**src/rtl/operand_fetch.sv**
```systemverilog
// Operand fetch stage: drives the register-file read ports, bypasses same-cycle
// writeback, interlocks on a pending-write scoreboard and registers the result for execute.
module operand_fetch #(
  parameter int OP_W = 6,
  parameter int NREG = 32
) (
  input  logic            clk,
  input  logic            rst_n,
  input  logic            id_valid,
  output logic            id_ready,
  input  logic [OP_W-1:0] id_op,
  input  logic [4:0]      id_rs0,
  input  logic [4:0]      id_rs1,
  input  logic            id_use0,
  input  logic            id_use1,
  input  logic [4:0]      id_rd,
  input  logic            id_wr,
  input  logic [31:0]     id_imm,
  output logic [4:0]      rf_raddr0,
  output logic [4:0]      rf_raddr1,
  input  logic [31:0]     rf_rdata0,
  input  logic [31:0]     rf_rdata1,
  input  logic            wb_we,
  input  logic [4:0]      wb_addr,
  input  logic [31:0]     wb_data,
  input  logic            flush,
  output logic            ex_valid,
  input  logic            ex_ready,
  output logic [OP_W-1:0] ex_op,
  output logic [31:0]     ex_a,
  output logic [31:0]     ex_b,
  output logic [31:0]     ex_imm,
  output logic [4:0]      ex_rd,
  output logic            ex_wr
);

  logic [NREG-1:0] pend_q, pend_d;
  logic            ex_valid_q, ex_valid_d;
  logic [OP_W-1:0] ex_op_q, ex_op_d;
  logic [31:0]     ex_a_q, ex_a_d;
  logic [31:0]     ex_b_q, ex_b_d;
  logic [31:0]     ex_imm_q, ex_imm_d;
  logic [4:0]      ex_rd_q, ex_rd_d;
  logic            ex_wr_q, ex_wr_d;

  logic        wb_hit0, wb_hit1, wb_hitd;
  logic [31:0] opa, opb;
  logic        hazard, space, accept;

  assign rf_raddr0 = id_rs0;
  assign rf_raddr1 = id_rs1;

  // A writeback retiring this cycle both feeds the operand and releases the interlock.
  always_comb begin
    wb_hit0 = wb_we && (wb_addr == id_rs0);
    wb_hit1 = wb_we && (wb_addr == id_rs1);
    wb_hitd = wb_we && (wb_addr == id_rd);
    opa     = wb_hit0 ? wb_data : rf_rdata0;
    opb     = wb_hit1 ? wb_data : rf_rdata1;
    hazard  = (id_use0 && pend_q[id_rs0] && !wb_hit0) ||
              (id_use1 && pend_q[id_rs1] && !wb_hit1) ||
              (id_wr   && pend_q[id_rd]  && !wb_hitd);
    space    = !ex_valid_q || ex_ready;
    id_ready = space && !hazard && !flush;
    accept   = id_valid && id_ready;
  end

  always_comb begin
    ex_valid_d = ex_valid_q;
    ex_op_d    = ex_op_q;
    ex_a_d     = ex_a_q;
    ex_b_d     = ex_b_q;
    ex_imm_d   = ex_imm_q;
    ex_rd_d    = ex_rd_q;
    ex_wr_d    = ex_wr_q;
    if (flush) begin
      ex_valid_d = 1'b0;
    end else if (accept) begin
      ex_valid_d = 1'b1;
      ex_op_d    = id_op;
      ex_a_d     = opa;
      ex_b_d     = opb;
      ex_imm_d   = id_imm;
      ex_rd_d    = id_rd;
      ex_wr_d    = id_wr;
    end else if (ex_valid_q && ex_ready) begin
      ex_valid_d = 1'b0;
    end else begin
      ex_valid_d = ex_valid_q;
    end
  end

  // Order matters: set beats writeback clear, and a flushed write beats everything.
  always_comb begin
    pend_d = pend_q;
    if (wb_we) begin
      pend_d[wb_addr] = 1'b0;
    end else begin
      pend_d = pend_q;
    end
    if (accept && id_wr) begin
      pend_d[id_rd] = 1'b1;
    end else begin
      pend_d = pend_d;
    end
    if (flush && ex_valid_q && ex_wr_q) begin
      pend_d[ex_rd_q] = 1'b0;
    end else begin
      pend_d = pend_d;
    end
  end

  always_ff @(posedge clk) begin
    if (!rst_n) begin
      pend_q     <= {NREG{1'b0}};
      ex_valid_q <= 1'b0;
      ex_op_q    <= {OP_W{1'b0}};
      ex_a_q     <= 32'h0000_0000;
      ex_b_q     <= 32'h0000_0000;
      ex_imm_q   <= 32'h0000_0000;
      ex_rd_q    <= 5'd0;
      ex_wr_q    <= 1'b0;
    end else begin
      pend_q     <= pend_d;
      ex_valid_q <= ex_valid_d;
      ex_op_q    <= ex_op_d;
      ex_a_q     <= ex_a_d;
      ex_b_q     <= ex_b_d;
      ex_imm_q   <= ex_imm_d;
      ex_rd_q    <= ex_rd_d;
      ex_wr_q    <= ex_wr_d;
    end
  end

  assign ex_valid = ex_valid_q;
  assign ex_op    = ex_op_q;
  assign ex_a     = ex_a_q;
  assign ex_b     = ex_b_q;
  assign ex_imm   = ex_imm_q;
  assign ex_rd    = ex_rd_q;
  assign ex_wr    = ex_wr_q;

endmodule

```
**config.mk**
```make
export PLATFORM = ihp-sg13g2
export DESIGN_NAME = operand_fetch
export DESIGN_NICKNAME = d
export VERILOG_FILES = /design/src/rtl/operand_fetch.sv
export SDC_FILE = /design/constraint.sdc
export NUM_CORES = 1
export LEC_CHECK = 0
export BUFFER_PORTS_ARGS = -buffer_cell sg13g2_buf_2
export CORE_MARGIN = 20
export CORE_UTILIZATION = 40
export CTS_BUF_LIST = sg13g2_buf_8
export DETAILED_ROUTE_END_ITERATION = 16
export PLACE_DENSITY = 0.68
export SYNTH_ARGS = -nofsm -noshare
export SYNTH_HDL_FRONTEND = slang
export SYNTH_SLANG_ARGS = --single-unit
```
**constraint.sdc**
```tcl
create_clock -name clk -period 3 [get_ports clk]
set_input_delay 0.15 -clock clk [delete_from_list [all_inputs] [get_ports clk]]
set_output_delay 0.15 -clock clk [all_outputs]
set_load 0.005 [all_outputs]
```
== Yosys cells after proc, flatten, opt, wreduce, memory -nomap -nowiden ==
Cells that the tools add are included.
Cells by class
  equality and inequality tests: 3
  magnitude comparators: 8
  bitwise operators: 7
  reduce and logical (&&, ||, !) cells: 31
  mux-type cells: 19
Operators by type and width (count)
  $mux 32: 5
  $and 32x32->32: 2
  $not 32->32: 2
  $or 32x32->32: 1
  $lt 5x6->1 const B: 5
  $logic_and 1x1->1: 19
  $bmux 1 s5: 3
  $demux 1 s5: 3
  $eq 5x5->1: 3
  $ge 5x1->1 const B: 3
  $mux 1: 8
  $logic_not 1->1: 6
  $logic_or 1x1->1: 3
  $not 1->1: 2
  $reduce_and 2->1: 1
  $reduce_bool 2->1: 1
  $reduce_or 2->1: 1
Storage, ports and cells
  output and inout bits: 120
  register bits: 141
  input bits: 163
  logic and storage cells: 76

== Depth between registers and ports, before layout ==
Gate-level depths: netlist of the first run.
  word-level depth: 14
  mapped depth: 12
  mapped depth without buffers: 7

== Least setup slack after synthesis of the first run ==
No wires, ideal clock.
  path kind: input to register
  start point: in id_rs1[2]
  end point: reg ex_a_q[14], in the netlist ex_a[14]
  path slack: 1.511 ns
  arrival time: 1.368 ns
  setup time: 0.122 ns
  stages on the path: 11
  path buffers: 4
  data required time: 2.878 ns
  cells stage by stage: buf_8 -> buf_16 -> mux2_1 -> mux4_1 -> nor3_2 -> or4_1 -> o21ai_1 -> or2_2 -> buf_16 -> buf_16 -> mux2_1
On the way
  word-level cells in the longest chain between the ends: 11
  elaborated cells on any way between the ends: 14
  classes of those cells: eq/ne: 1; mux: 2; reduce/logical: 11
Ends and longest elaborated chain
  from (decl): RTL line 13  | input logic [4:0] id_rs1,
  $bmux 1 s5 or $eq 5x5->1 (tied branches): RTL line 61, 56
  $mux 1 (implied by the code) or $logic_and 1x1->1 (tied branches): RTL line 61, 56
  $logic_and 1x1->1 or $logic_not 1->1 (tied branches): RTL line 61  | (id_use1 && pend_q[id_rs1] && !wb_hit1) ||
  $logic_and 1x1->1 *: RTL line 61
  $logic_or 1x1->1 *: RTL line 60  | hazard = (id_use0 && pend_q[id_rs0] && !wb_hit0) ||
  $logic_or 1x1->1 *: RTL line 61
  $logic_not 1->1 *: RTL line 64  | id_ready = space && !hazard && !flush;
  $logic_and 1x1->1 * (2 in series): RTL line 64
  $logic_and 1x1->1 *: RTL line 65  | accept = id_valid && id_ready;
  $reduce_and 2->1 (no line) *
  to (signal assigned): RTL line 118  | ex_a_q <= 32'h0000_0000;
  to (signal assigned): RTL line 127  | ex_a_q <= ex_a_d;
  to (decl): RTL line 40  | logic [31:0] ex_a_q, ex_a_d;
Mark *: on every way between the ends. The rest lies on a longest branch, timed or not. The select of a mux whose other input is x is not followed.
A chain may end at the register's enable or synchronous reset.

== Final worst setup path of the first run ==
  start point: in id_rd[0]
  end point: reg ex_rd_q[1], in the netlist ex_rd[1]
On the way
  word-level cells in the longest chain between the ends: 10
  elaborated cells on any way between the ends: 13
  classes of those cells: eq/ne: 1; mux: 2; reduce/logical: 10
Ends and longest elaborated chain
  from (decl): RTL line 16  | input logic [4:0] id_rd,
  $bmux 1 s5 or $eq 5x5->1 (tied branches): RTL line 62, 57
  $mux 1 (implied by the code) or $logic_and 1x1->1 (tied branches): RTL line 62, 57
  $logic_and 1x1->1 or $logic_not 1->1 (tied branches): RTL line 62  | (id_wr && pend_q[id_rd] && !wb_hitd);
  $logic_and 1x1->1 *: RTL line 62
  $logic_or 1x1->1 *: RTL line 61
  $logic_not 1->1 *: RTL line 64
  $logic_and 1x1->1 * (2 in series): RTL line 64
  $logic_and 1x1->1 *: RTL line 65
  $reduce_and 2->1 (no line) *
  to (signal assigned): RTL line 130  | ex_rd_q <= ex_rd_d;
  to (decl): RTL line 43  | logic [4:0] ex_rd_q, ex_rd_d;
Marked as above.

==> metrics.cfg, run 1 <==
[yosys]
synth-seq-area-share = 0.401
post_synth.cell_area_avg_um2 = 18.2
syn-instance-count = 945
synth.yosys.warnings = 1
synth-main-ff-cell = sg13g2_dfrbpq_1
ys_ff_latch = 141
yosys.cell_types.count = 34
netlist_area_um2 = 17200

[routing]
post_drt_wl_per_cell_um = 29.0
route.antenna.remaining_nets = 0
detail_route.vias_per_cell = 5.60
detail_route.iter0.violations = 362
route.vias.total = 7959
drc = 0
final_wl_um = 41300
detail_route.first_pass.iterations = 4

[timing]
max_clock_freq_mhz = 486
timing.slew.headroom = 0.805
setup-violations-final = 0
fanout_violations = 1
setup_tns_final_ns = 0
min_period_ns = 2.06
rsz_0062_raised_after_global_routing = no
timing.clock.skew_ns = 0.00922
setup_slack_ns = 0.942
final-hold-violation-count = 0
hold_ws_ns = 0.0556
fin_crit_sh = 0.686
slew_viol_final = 0
tightest_slew_ns = 0.488

[cts]
tritoncts.num_buffers = 49
clock_sink_count = 141
cts_resized = 0
cts.path.max_buffers = 3
hold_buffer_count_at_cts = 0
cts_htree_levels = 5
clk_latency_ns = 0.30
clock-root-buffer = sg13g2_buf_8
tritoncts = built
cts_clock_pin_slew_for_the_worst_setup_and_hold_paths_ns = 0.03
postCtsSetupBuffers = 0

[setup_path]
setup.worst_path.end_class = flop
worstPathArrival_ns = 2.24
timing.critical_path.from_type = input pin
rr_worst_depth = 10
worst-setup-path-type = in -> reg
critPathRequiredTime_ns = 3.18
path_max_fanout = 8
timing.rr.start = pend_q[18]
ff_to_ff_end = ex_rd[1]
worst-r2r-setup-slack_ns = 1.07

[layout]
final_area_um2 = 21200
fillerInstances = 2428
syn_to_final_growth_pct = 23.0
area.sequential_um2 = 6910
drive_gt1_frac = 0.236
final_cells = 1422
multiInputGateArea_um2 = 8790
postLayoutCoreUtil = 0.501
antennaDiodeCount = 0
fin_nets = 1574

[die]
floorplan.die.height_um = 248
die-area_um2 = 61300
start_util = 0.407
fp.coreArea_um2 = 42300
floorplan.tapcells = 0
floorplan.io_pins = 283
rows = 54
dieWidth_um = 248

[power_and_ir_drop]
share_clk_of_total_power = 0.367
combinational_share_of_power = 0.105
internal_power_mw = 4.14
cellPowerDensity_nw_per_um2 = 238
total_power_mw = 5.04
max-vdd-ir-drop_uv = 2870
sw_frac_of_total = 0.180
power.share.sequential = 0.529
leakage_nw = 1450
net-switching-power_mw = 0.905

[status]
run_status = complete, but fails checks
failed_checks = fanout limit

[min_path]
min_from = flush
hold_end = ex_valid
whs_path_depth = 3
timing.hold.worst.class = in -> reg

[grt]
grt_most_used_layer = Metal2
metal2_usage = 0.213
grt-ovfl-total = 0
globalRouteTotalUtil = 0.0872
vias_in_the_first_global_route = 8415
gr-usage-metal3 = 0.142
wire_length_of_the_first_global_routing_pass_um = 61300
use_metal4 = 0.00164
grt_max_degree = 17
grt_antenna_before_repair = 0

[placed_design]
place_worst_setup_slack_ns = 0.659
placed_cells = 1360
hpwl_um = 33800
place_congestion = 0.597
buffers_added_on_ports = 282
dpl_cell_area_um2 = 20000

[run]
cap_violations = 0

final cells by class:
cell class              instances  area share
tie cells                     141      0.0483
flip-flops and latches        141       0.326
multi-input cells             699       0.414
inverters                       7     0.00180
repair buffers                372       0.152
clock inverters                13     0.00334
clock buffers                  49      0.0545
cells in the final DEF (no fill, tap or decap), types with 3 or more instances in the layout:
| cell type | netlist | final |
|---|---|---|
| sg13g2_nor2b_1 | 7 | 7 |
| sg13g2_mux2_1 | 184 | 184 |
| sg13g2_and2_1 | 219 | 219 |
| sg13g2_o21ai_1 | 70 | 70 |
| sg13g2_a21o_1 | 32 | 32 |
| sg13g2_buf_1 | 51 | 88 |
| sg13g2_nand2b_1 | 21 | 21 |
| sg13g2_tiehi | 1 | 141 |
| sg13g2_xor2_1 | 12 | 12 |
| sg13g2_xnor2_1 | 3 | 3 |
| sg13g2_a21oi_1 | 3 | 3 |
| sg13g2_nand3b_1 | 8 | 8 |
| sg13g2_nand3_1 | 10 | 10 |
| sg13g2_buf_2 | 12 | 282 |
| sg13g2_inv_1 | 7 | 20 |
| sg13g2_nor3_1 | 36 | 36 |
| sg13g2_buf_8 | 14 | 49 |
| sg13g2_dfrbpq_1 | 141 | 141 |
| sg13g2_nor2_1 | 42 | 42 |
| sg13g2_mux4_1 | 20 | 20 |
| sg13g2_nand2_1 | 15 | 15 |
cells in the mapped netlist, types with 14 or more instances:
cell type / count / area, µm²
sg13g2_dfrbpq_1: 141 / 6910
sg13g2_nor3_1: 36 / 327
sg13g2_nor2_1: 42 / 305
sg13g2_buf_8: 14 / 330
sg13g2_nand2b_1: 21 / 191
sg13g2_mux4_1: 20 / 762
sg13g2_and2_1: 219 / 1990
sg13g2_o21ai_1: 70 / 635
sg13g2_a21o_1: 32 / 406
sg13g2_nand2_1: 15 / 109
sg13g2_buf_1: 51 / 370
sg13g2_mux2_1: 184 / 3340
flip-flops by register name, indices dropped and copies added, names as in the netlist:
register  cells
ex_b         32
ex_wr         1
ex_a         32
ex_imm       32
ex_rd         5
pend_q       32
ex_op         6
ex_valid      1
cells by family after synthesis:
logic type / synth area share
other cells: 0.000421
xor+xnor: 0.0126
simple gates: 0.196
flops: 0.401
compound gates: 0.0637
mux: 0.238
buf+inv: 0.0892
critical path, cell delays in order:
cell and delay [ns]:
sg13g2_buf_2 0.12, sg13g2_buf_1 0.30, sg13g2_mux4_1 0.31, sg13g2_nand3_1 0.06, sg13g2_nand4_1 0.12, sg13g2_o21ai_1 0.13
sg13g2_o21ai_1 0.12, sg13g2_nor2_1 0.13, sg13g2_buf_1 0.22, sg13g2_buf_1 0.19, sg13g2_buf_1 0.18, sg13g2_mux2_1 0.19
power groups by stage:
| stage | Sequential (mW) | Combinational [mW] | Clock [mW] |
|---|---|---|---|
| 3_5_place_dp | 2.69 | 0.526 | 0 |
| 5_1_grt | 2.67 | 0.575 | 1.98 |
| 2_1_floorplan | 2.68 | 0.379 | 0 |
| 4_1_cts | 2.67 | 0.528 | 1.89 |
| 6_report | 2.67 | 0.527 | 1.85 |
| 3_3_place_gp | 2.69 | 0.522 | 0 |
worst max-delay path by stage:
stage | startpoint | to | slack [ns] | cells past startpoint
after floorplan | id_rs1[2] | ex_a[14] | 1.51 | 11
after global placement | id_rd[0] | ex_rd[1] | 0.78 | 12
after detailed placement | id_rd[0] | ex_rd[1] | 0.66 | 12
after CTS | id_rd[0] | ex_rd[1] | 0.99 | 12
after global routing | id_rd[0] | ex_rd[1] | 0.85 | 12
final | id_rd[0] | ex_rd[1] | 0.94 | 12
metal layers:
layer	routed length, µm	share of wire	up-vias
Metal1	-	-	4152
Metal3	18500	0.45	208
Metal2	21500	0.52	3599
Metal4	1330	0.032	0
Metal5	0	0	-
Note: power is estimated with default switching activity, not from simulation.
==> run 2: changes to the inputs <==
- clock period: 3 -> 2 ns (I/O delays scaled with it)
==> metrics.cfg, run 2 (synthesized netlist as in run 1, its figures left out) <==
[status]
run_status = complete, but fails checks
failed_checks = fanout limit

[cts]
clock_sink_count = 141
clk_latency_ns = 0.30
clock-root-buffer = sg13g2_buf_8
cts_htree_levels = 5
cts_resized = 0
tritoncts = built
cts.path.max_buffers = 3
cts_clock_pin_slew_for_the_worst_setup_and_hold_paths_ns = 0.03
tritoncts.num_buffers = 49

[setup_path]
critPathRequiredTime_ns = 2.18
rr_worst_depth = 10
worst-setup-path-type = reg -> reg
timing.rr.start = pend_q[27]
setup.worst_path.end_class = flop
worst-r2r-setup-slack_ns = 0.17
timing.critical_path.from_type = flop
worstPathArrival_ns = 2.02
path_max_fanout = 8
ff_to_ff_end = ex_b[30]

[routing]
route.vias.total = 8118
post_drt_wl_per_cell_um = 29.4
detail_route.first_pass.iterations = 4
detail_route.vias_per_cell = 5.65
drc = 0
detail_route.iter0.violations = 477
route.antenna.remaining_nets = 0
final_wl_um = 42200

[die]
floorplan.tapcells = 0
fp.coreArea_um2 = 42300
start_util = 0.407
dieWidth_um = 248
die-area_um2 = 61300
rows = 54
floorplan.io_pins = 283
floorplan.die.height_um = 248

[placed_design]
place_congestion = 0.588
hpwl_um = 34300
placed_cells = 1373
buffers_added_on_ports = 282

[grt]
grt_max_degree = 17
metal2_usage = 0.220
grt_antenna_before_repair = 0
use_metal4 = 0.00107
grt-ovfl-total = 0
globalRouteTotalUtil = 0.0890
vias_in_the_first_global_route = 8524
grt_most_used_layer = Metal2
gr-usage-metal3 = 0.144
wire_length_of_the_first_global_routing_pass_um = 62500

[power_and_ir_drop]
combinational_share_of_power = 0.107
power.share.sequential = 0.526
max-vdd-ir-drop_uv = 6940
leakage_nw = 1440
net-switching-power_mw = 1.38
sw_frac_of_total = 0.181
share_clk_of_total_power = 0.366
internal_power_mw = 6.22
cellPowerDensity_nw_per_um2 = 354

[timing]
fin_crit_sh = 0.917
timing.clock.skew_ns = 0.00737
setup-violations-final = 0
slew_viol_final = 0
timing.slew.headroom = 0.775
fanout_violations = 1
tightest_slew_ns = 0.565
setup_tns_final_ns = 0
min_period_ns = 1.83
max_clock_freq_mhz = 545
rsz_0062_raised_after_global_routing = no
final-hold-violation-count = 0

[layout]
syn_to_final_growth_pct = 24.4
drive_gt1_frac = 0.245
layout_common_cells = sg13g2_buf_2 (292), sg13g2_and2_1 (219), sg13g2_mux2_1 (184)
fin_nets = 1590
layout.cells.most_common = sg13g2_buf_2
final_cells = 1438
antennaDiodeCount = 0
fillerInstances = 2439

[min_path]
hold_end = ex_imm[3]
min_from = id_imm[3]
whs_path_depth = 3
timing.hold.worst.class = in -> reg

[run]
cap_violations = 0

[run 2: cell count changes in the layout (fill, tap and decap cells not counted)]
cell	change
sg13g2_buf_4	+1
sg13g2_buf_1	-2
sg13g2_buf_2	+10
sg13g2_buf_8	+5
sg13g2_dlygate4sd3_1	+2
[run 2: repair_timing]
item                                   in CTS  in global routing
endpoints found under the hold margin       1                  0
setup endpoints to repair                   0                  1
setup buffers                               0                  1
hold buffers                                2                  0
[run 2: routing by layer]
metal   vias up  wire length, µm  part of all wire
Metal2     3724            22300              0.53
Metal3      196            18700              0.44
Metal1     4194                -                 -
Metal4        4             1180             0.028
Metal5        -                7           0.00017
[run 2: critical path: stages, from the launching register on]
cell	delay, ns
sg13g2_dfrbpq_1	0.26
sg13g2_mux4_1	0.21
sg13g2_nand2_1	0.06
sg13g2_and4_1	0.10
sg13g2_or4_1	0.23
sg13g2_o21ai_1	0.13
sg13g2_or2_2	0.13
sg13g2_buf_2	0.14
sg13g2_buf_8	0.12
sg13g2_buf_1	0.14
sg13g2_mux2_1	0.19
[run 2: through the flow]
stage | utilization | hold WS, ns | setup slack, ns | total power [mW] | instance area, µm²
after floorplan | - | 0.211 | 0.561 | 4.59 | 18300
after global routing | 0.507 | 0.0165 | 0.0512 | 7.86 | 21400
final | 0.507 | 0.0540 | 0.166 | 7.60 | 21400
after detailed placement | 0.477 | 0.297 | 0.110 | 4.84 | 20200
after CTS | 0.507 | 0.0223 | 0.0858 | 7.64 | 21400
after global placement | 0.477 | 0.292 | 0.137 | 4.83 | 20200
[run 2: worst max path at each step]
stage | end | depth (start not counted) | slack (ns) | from
6_report | ex_b[30] | 10 | 0.17 | pend_q[27]
3_3_place_gp | pend_q[15] | 12 | 0.14 | id_rs0[2]
3_5_place_dp | pend_q[14] | 13 | 0.11 | id_rs0[2]
4_1_cts | ex_valid | 9 | 0.09 | pend_q[27]
2_1_floorplan | ex_a[14] | 11 | 0.56 | id_rs1[2]
5_1_grt | ex_b[30] | 10 | 0.05 | pend_q[27]
[run 2: layout make-up]
cell class,instances,area [µm²],area share
Inverter,7,38.1,0.00178
Clock inverter,13,70.8,0.00330
Timing Repair Buffer,388,3470,0.162
Clock buffer,49,1160,0.0539
Tie cell,141,1020,0.0477
Multi-Input combinational cell,699,8790,0.410
Sequential cell,141,6910,0.322
[run 2: power groups by stage]
stage / registers, mW / clock network (mW) / logic (mW)
final: 4.00 / 2.78 / 0.815
after global routing: 4.01 / 2.97 / 0.884
after CTS: 4.00 / 2.83 / 0.814
after detailed placement: 4.03 / 0 / 0.808
after global placement: 4.03 / 0 / 0.800
after floorplan: 4.02 / 0 / 0.569
==> run 3: changes to the inputs <==
- CAP_MARGIN: unset -> 20
- CORE_UTILIZATION: 40 -> 45
- PLACE_DENSITY: 0.68 -> 0.75
==> metrics.cfg, run 3 (synthesized netlist as in run 1, its figures left out) <==
[cts]
clock-root-buffer = sg13g2_buf_8
tritoncts.num_buffers = 49
tritoncts = built
cts_resized = 0
cts_htree_levels = 5
clk_latency_ns = 0.31
hold_buffer_count_at_cts = 0
clock_sink_count = 141
cts_clock_pin_slew_for_the_worst_setup_and_hold_paths_ns = 0.03
cts.path.max_buffers = 3
postCtsSetupBuffers = 0

[setup_path]
critPathSlowestCell = sg13g2_buf_1
crit_buf_inv = 2
path_delay_family = multiplexers
critPathRequiredTime_ns = 2.18
worstPathArrival_ns = 1.95
worst-setup-path-type = reg -> reg
timing.critical_path.cells = mux2_1 > mux4_1 > nor3_1 > or4_1 > o21ai_1 > nor2_1 > buf_2 > buf_1 > mux2_1
max_stage_delay_ns = 0.24
cpMostUsedCell = sg13g2_mux2_1
path_max_fanout = 8
timing.critical_path.from_type = flop
rr_worst_depth = 9
setup.worst_path.end_class = flop
timing.rr.start = pend_q[15]
ff_to_ff_end = ex_imm[18]
timing.critical_path.depth = 9
worst-r2r-setup-slack_ns = 0.23

[power_and_ir_drop]
total_power_mw = 7.60
cellPowerDensity_nw_per_um2 = 356
max-vdd-ir-drop_uv = 5220
leakage_nw = 1150

[timing]
max_clock_freq_mhz = 566
slew_viol_final = 0
timing.clock.skew_ns = 0.0117
final-hold-violation-count = 0
tightest_slew_ns = 0.500
setup_tns_final_ns = 0
fin_crit_sh = 0.884
fanout_violations = 1
rsz_0062_raised_after_global_routing = no
min_period_ns = 1.77
setup-violations-final = 0
timing.slew.headroom = 0.801

[grt]
grt_max_degree = 17
globalRouteTotalUtil = 0.0973
grt_antenna_before_repair = 0
vias_in_the_first_global_route = 8283
grt-ovfl-total = 0
wire_length_of_the_first_global_routing_pass_um = 61000

[status]
failed_checks = fanout limit
run_status = complete, but fails checks

[layout]
layout_common_cells = sg13g2_buf_2 (294), sg13g2_and2_1 (219), sg13g2_mux2_1 (184)
drive_gt1_frac = 0.244
antennaDiodeCount = 0
fin_nets = 1585
fillerInstances = 2055
layout.cells.most_common = sg13g2_buf_2
syn_to_final_growth_pct = 23.8
area.sequential_um2 = 6910
multiInputGateArea_um2 = 8790

[routing]
post_drt_wl_per_cell_um = 29.6
detail_route.vias_per_cell = 5.62
final_wl_um = 42400
route.antenna.remaining_nets = 0
detail_route.iter0.violations = 465
route.vias.total = 8057
detail_route.first_pass.iterations = 5
drc = 0

[die]
rows = 51
die-area_um2 = 55600
floorplan.tapcells = 0
start_util = 0.458
dieWidth_um = 236
fp.coreArea_um2 = 37700
floorplan.die.height_um = 236
floorplan.io_pins = 283

[placed_design]
hpwl_um = 34400
buffers_added_on_ports = 282
place_congestion = 0.564

[min_path]
timing.hold.worst.class = in -> reg
min_from = ex_ready
hold_end = ex_valid
whs_path_depth = 3

[run]
cap_violations = 0

==> run 3: changes by cell type in the layout (fill, tap and decap cells not counted), sizes merged <==
| cell | change |
|---|---|
| buf | -3 |
| dlygate4sd3 | -2 |
==> run 3: layout make-up <==
type	count	share of cell area
multi-input combinational	699	0.412
sequential	141	0.324
timing repair buffer	383	0.157
clock buffer	49	0.0542
tie	141	0.0479
clock inverter	13	0.00332
inverter	7	0.00179
==> run 3: stage by stage <==
step                      cell area [µm²]  hold slack [ns]  utilization  std cells  worst slack, ns
after floorplan                     18300            0.211            -       1085            0.561
after global placement              20100            0.326        0.534       1371            0.119
after detailed placement            20100            0.330        0.534       1371            0.106
after CTS                           21300           0.0223        0.567       1433            0.234
after global routing                21300           0.0185        0.567       1433            0.101
final                               21300           0.0273        0.567       1433            0.233
==> run 3: how the worst max path moves through the flow <==
stage / startpoint / slack, ns / end
after CTS: pend_q[15] / 0.23 / ex_imm[18]
after global placement: id_rd[0] / 0.12 / ex_imm[21]
after detailed placement: id_rs0[2] / 0.11 / ex_imm[18]
after floorplan: id_rs1[2] / 0.56 / ex_a[14]
after global routing: pend_q[15] / 0.10 / ex_imm[18]
final: pend_q[15] / 0.23 / ex_imm[18]
==> run 3: layer usage <==
metal | global-route usage | vias to the layer above | wire length (µm)
Metal1 | - | 4184 | -
Metal3 | 0.150 | 236 | 18100
Metal5 | 0 | - | 33
Metal4 | 0.00293 | 8 | 1560
Metal2 | 0.247 | 3629 | 22800
==> run 3: power by group <==
| group | total, mW | switching [mW] | internal, mW |
|---|---|---|---|
| clock | 2.78 | 0.970 | 1.81 |
| sequential | 4.00 | 0.0399 | 3.96 |
| combinational | 0.812 | 0.370 | 0.442 |
==> run 3: worst reg2reg max path: cells and delay by family, from the launching register on <==
family,cells,stage delay [ns]
and+or+nand+nor,3,0.41
AOI/OAI and AO/OA,1,0.07
DFF,1,0.23
buffers and inverters,2,0.38
muxes,3,0.55
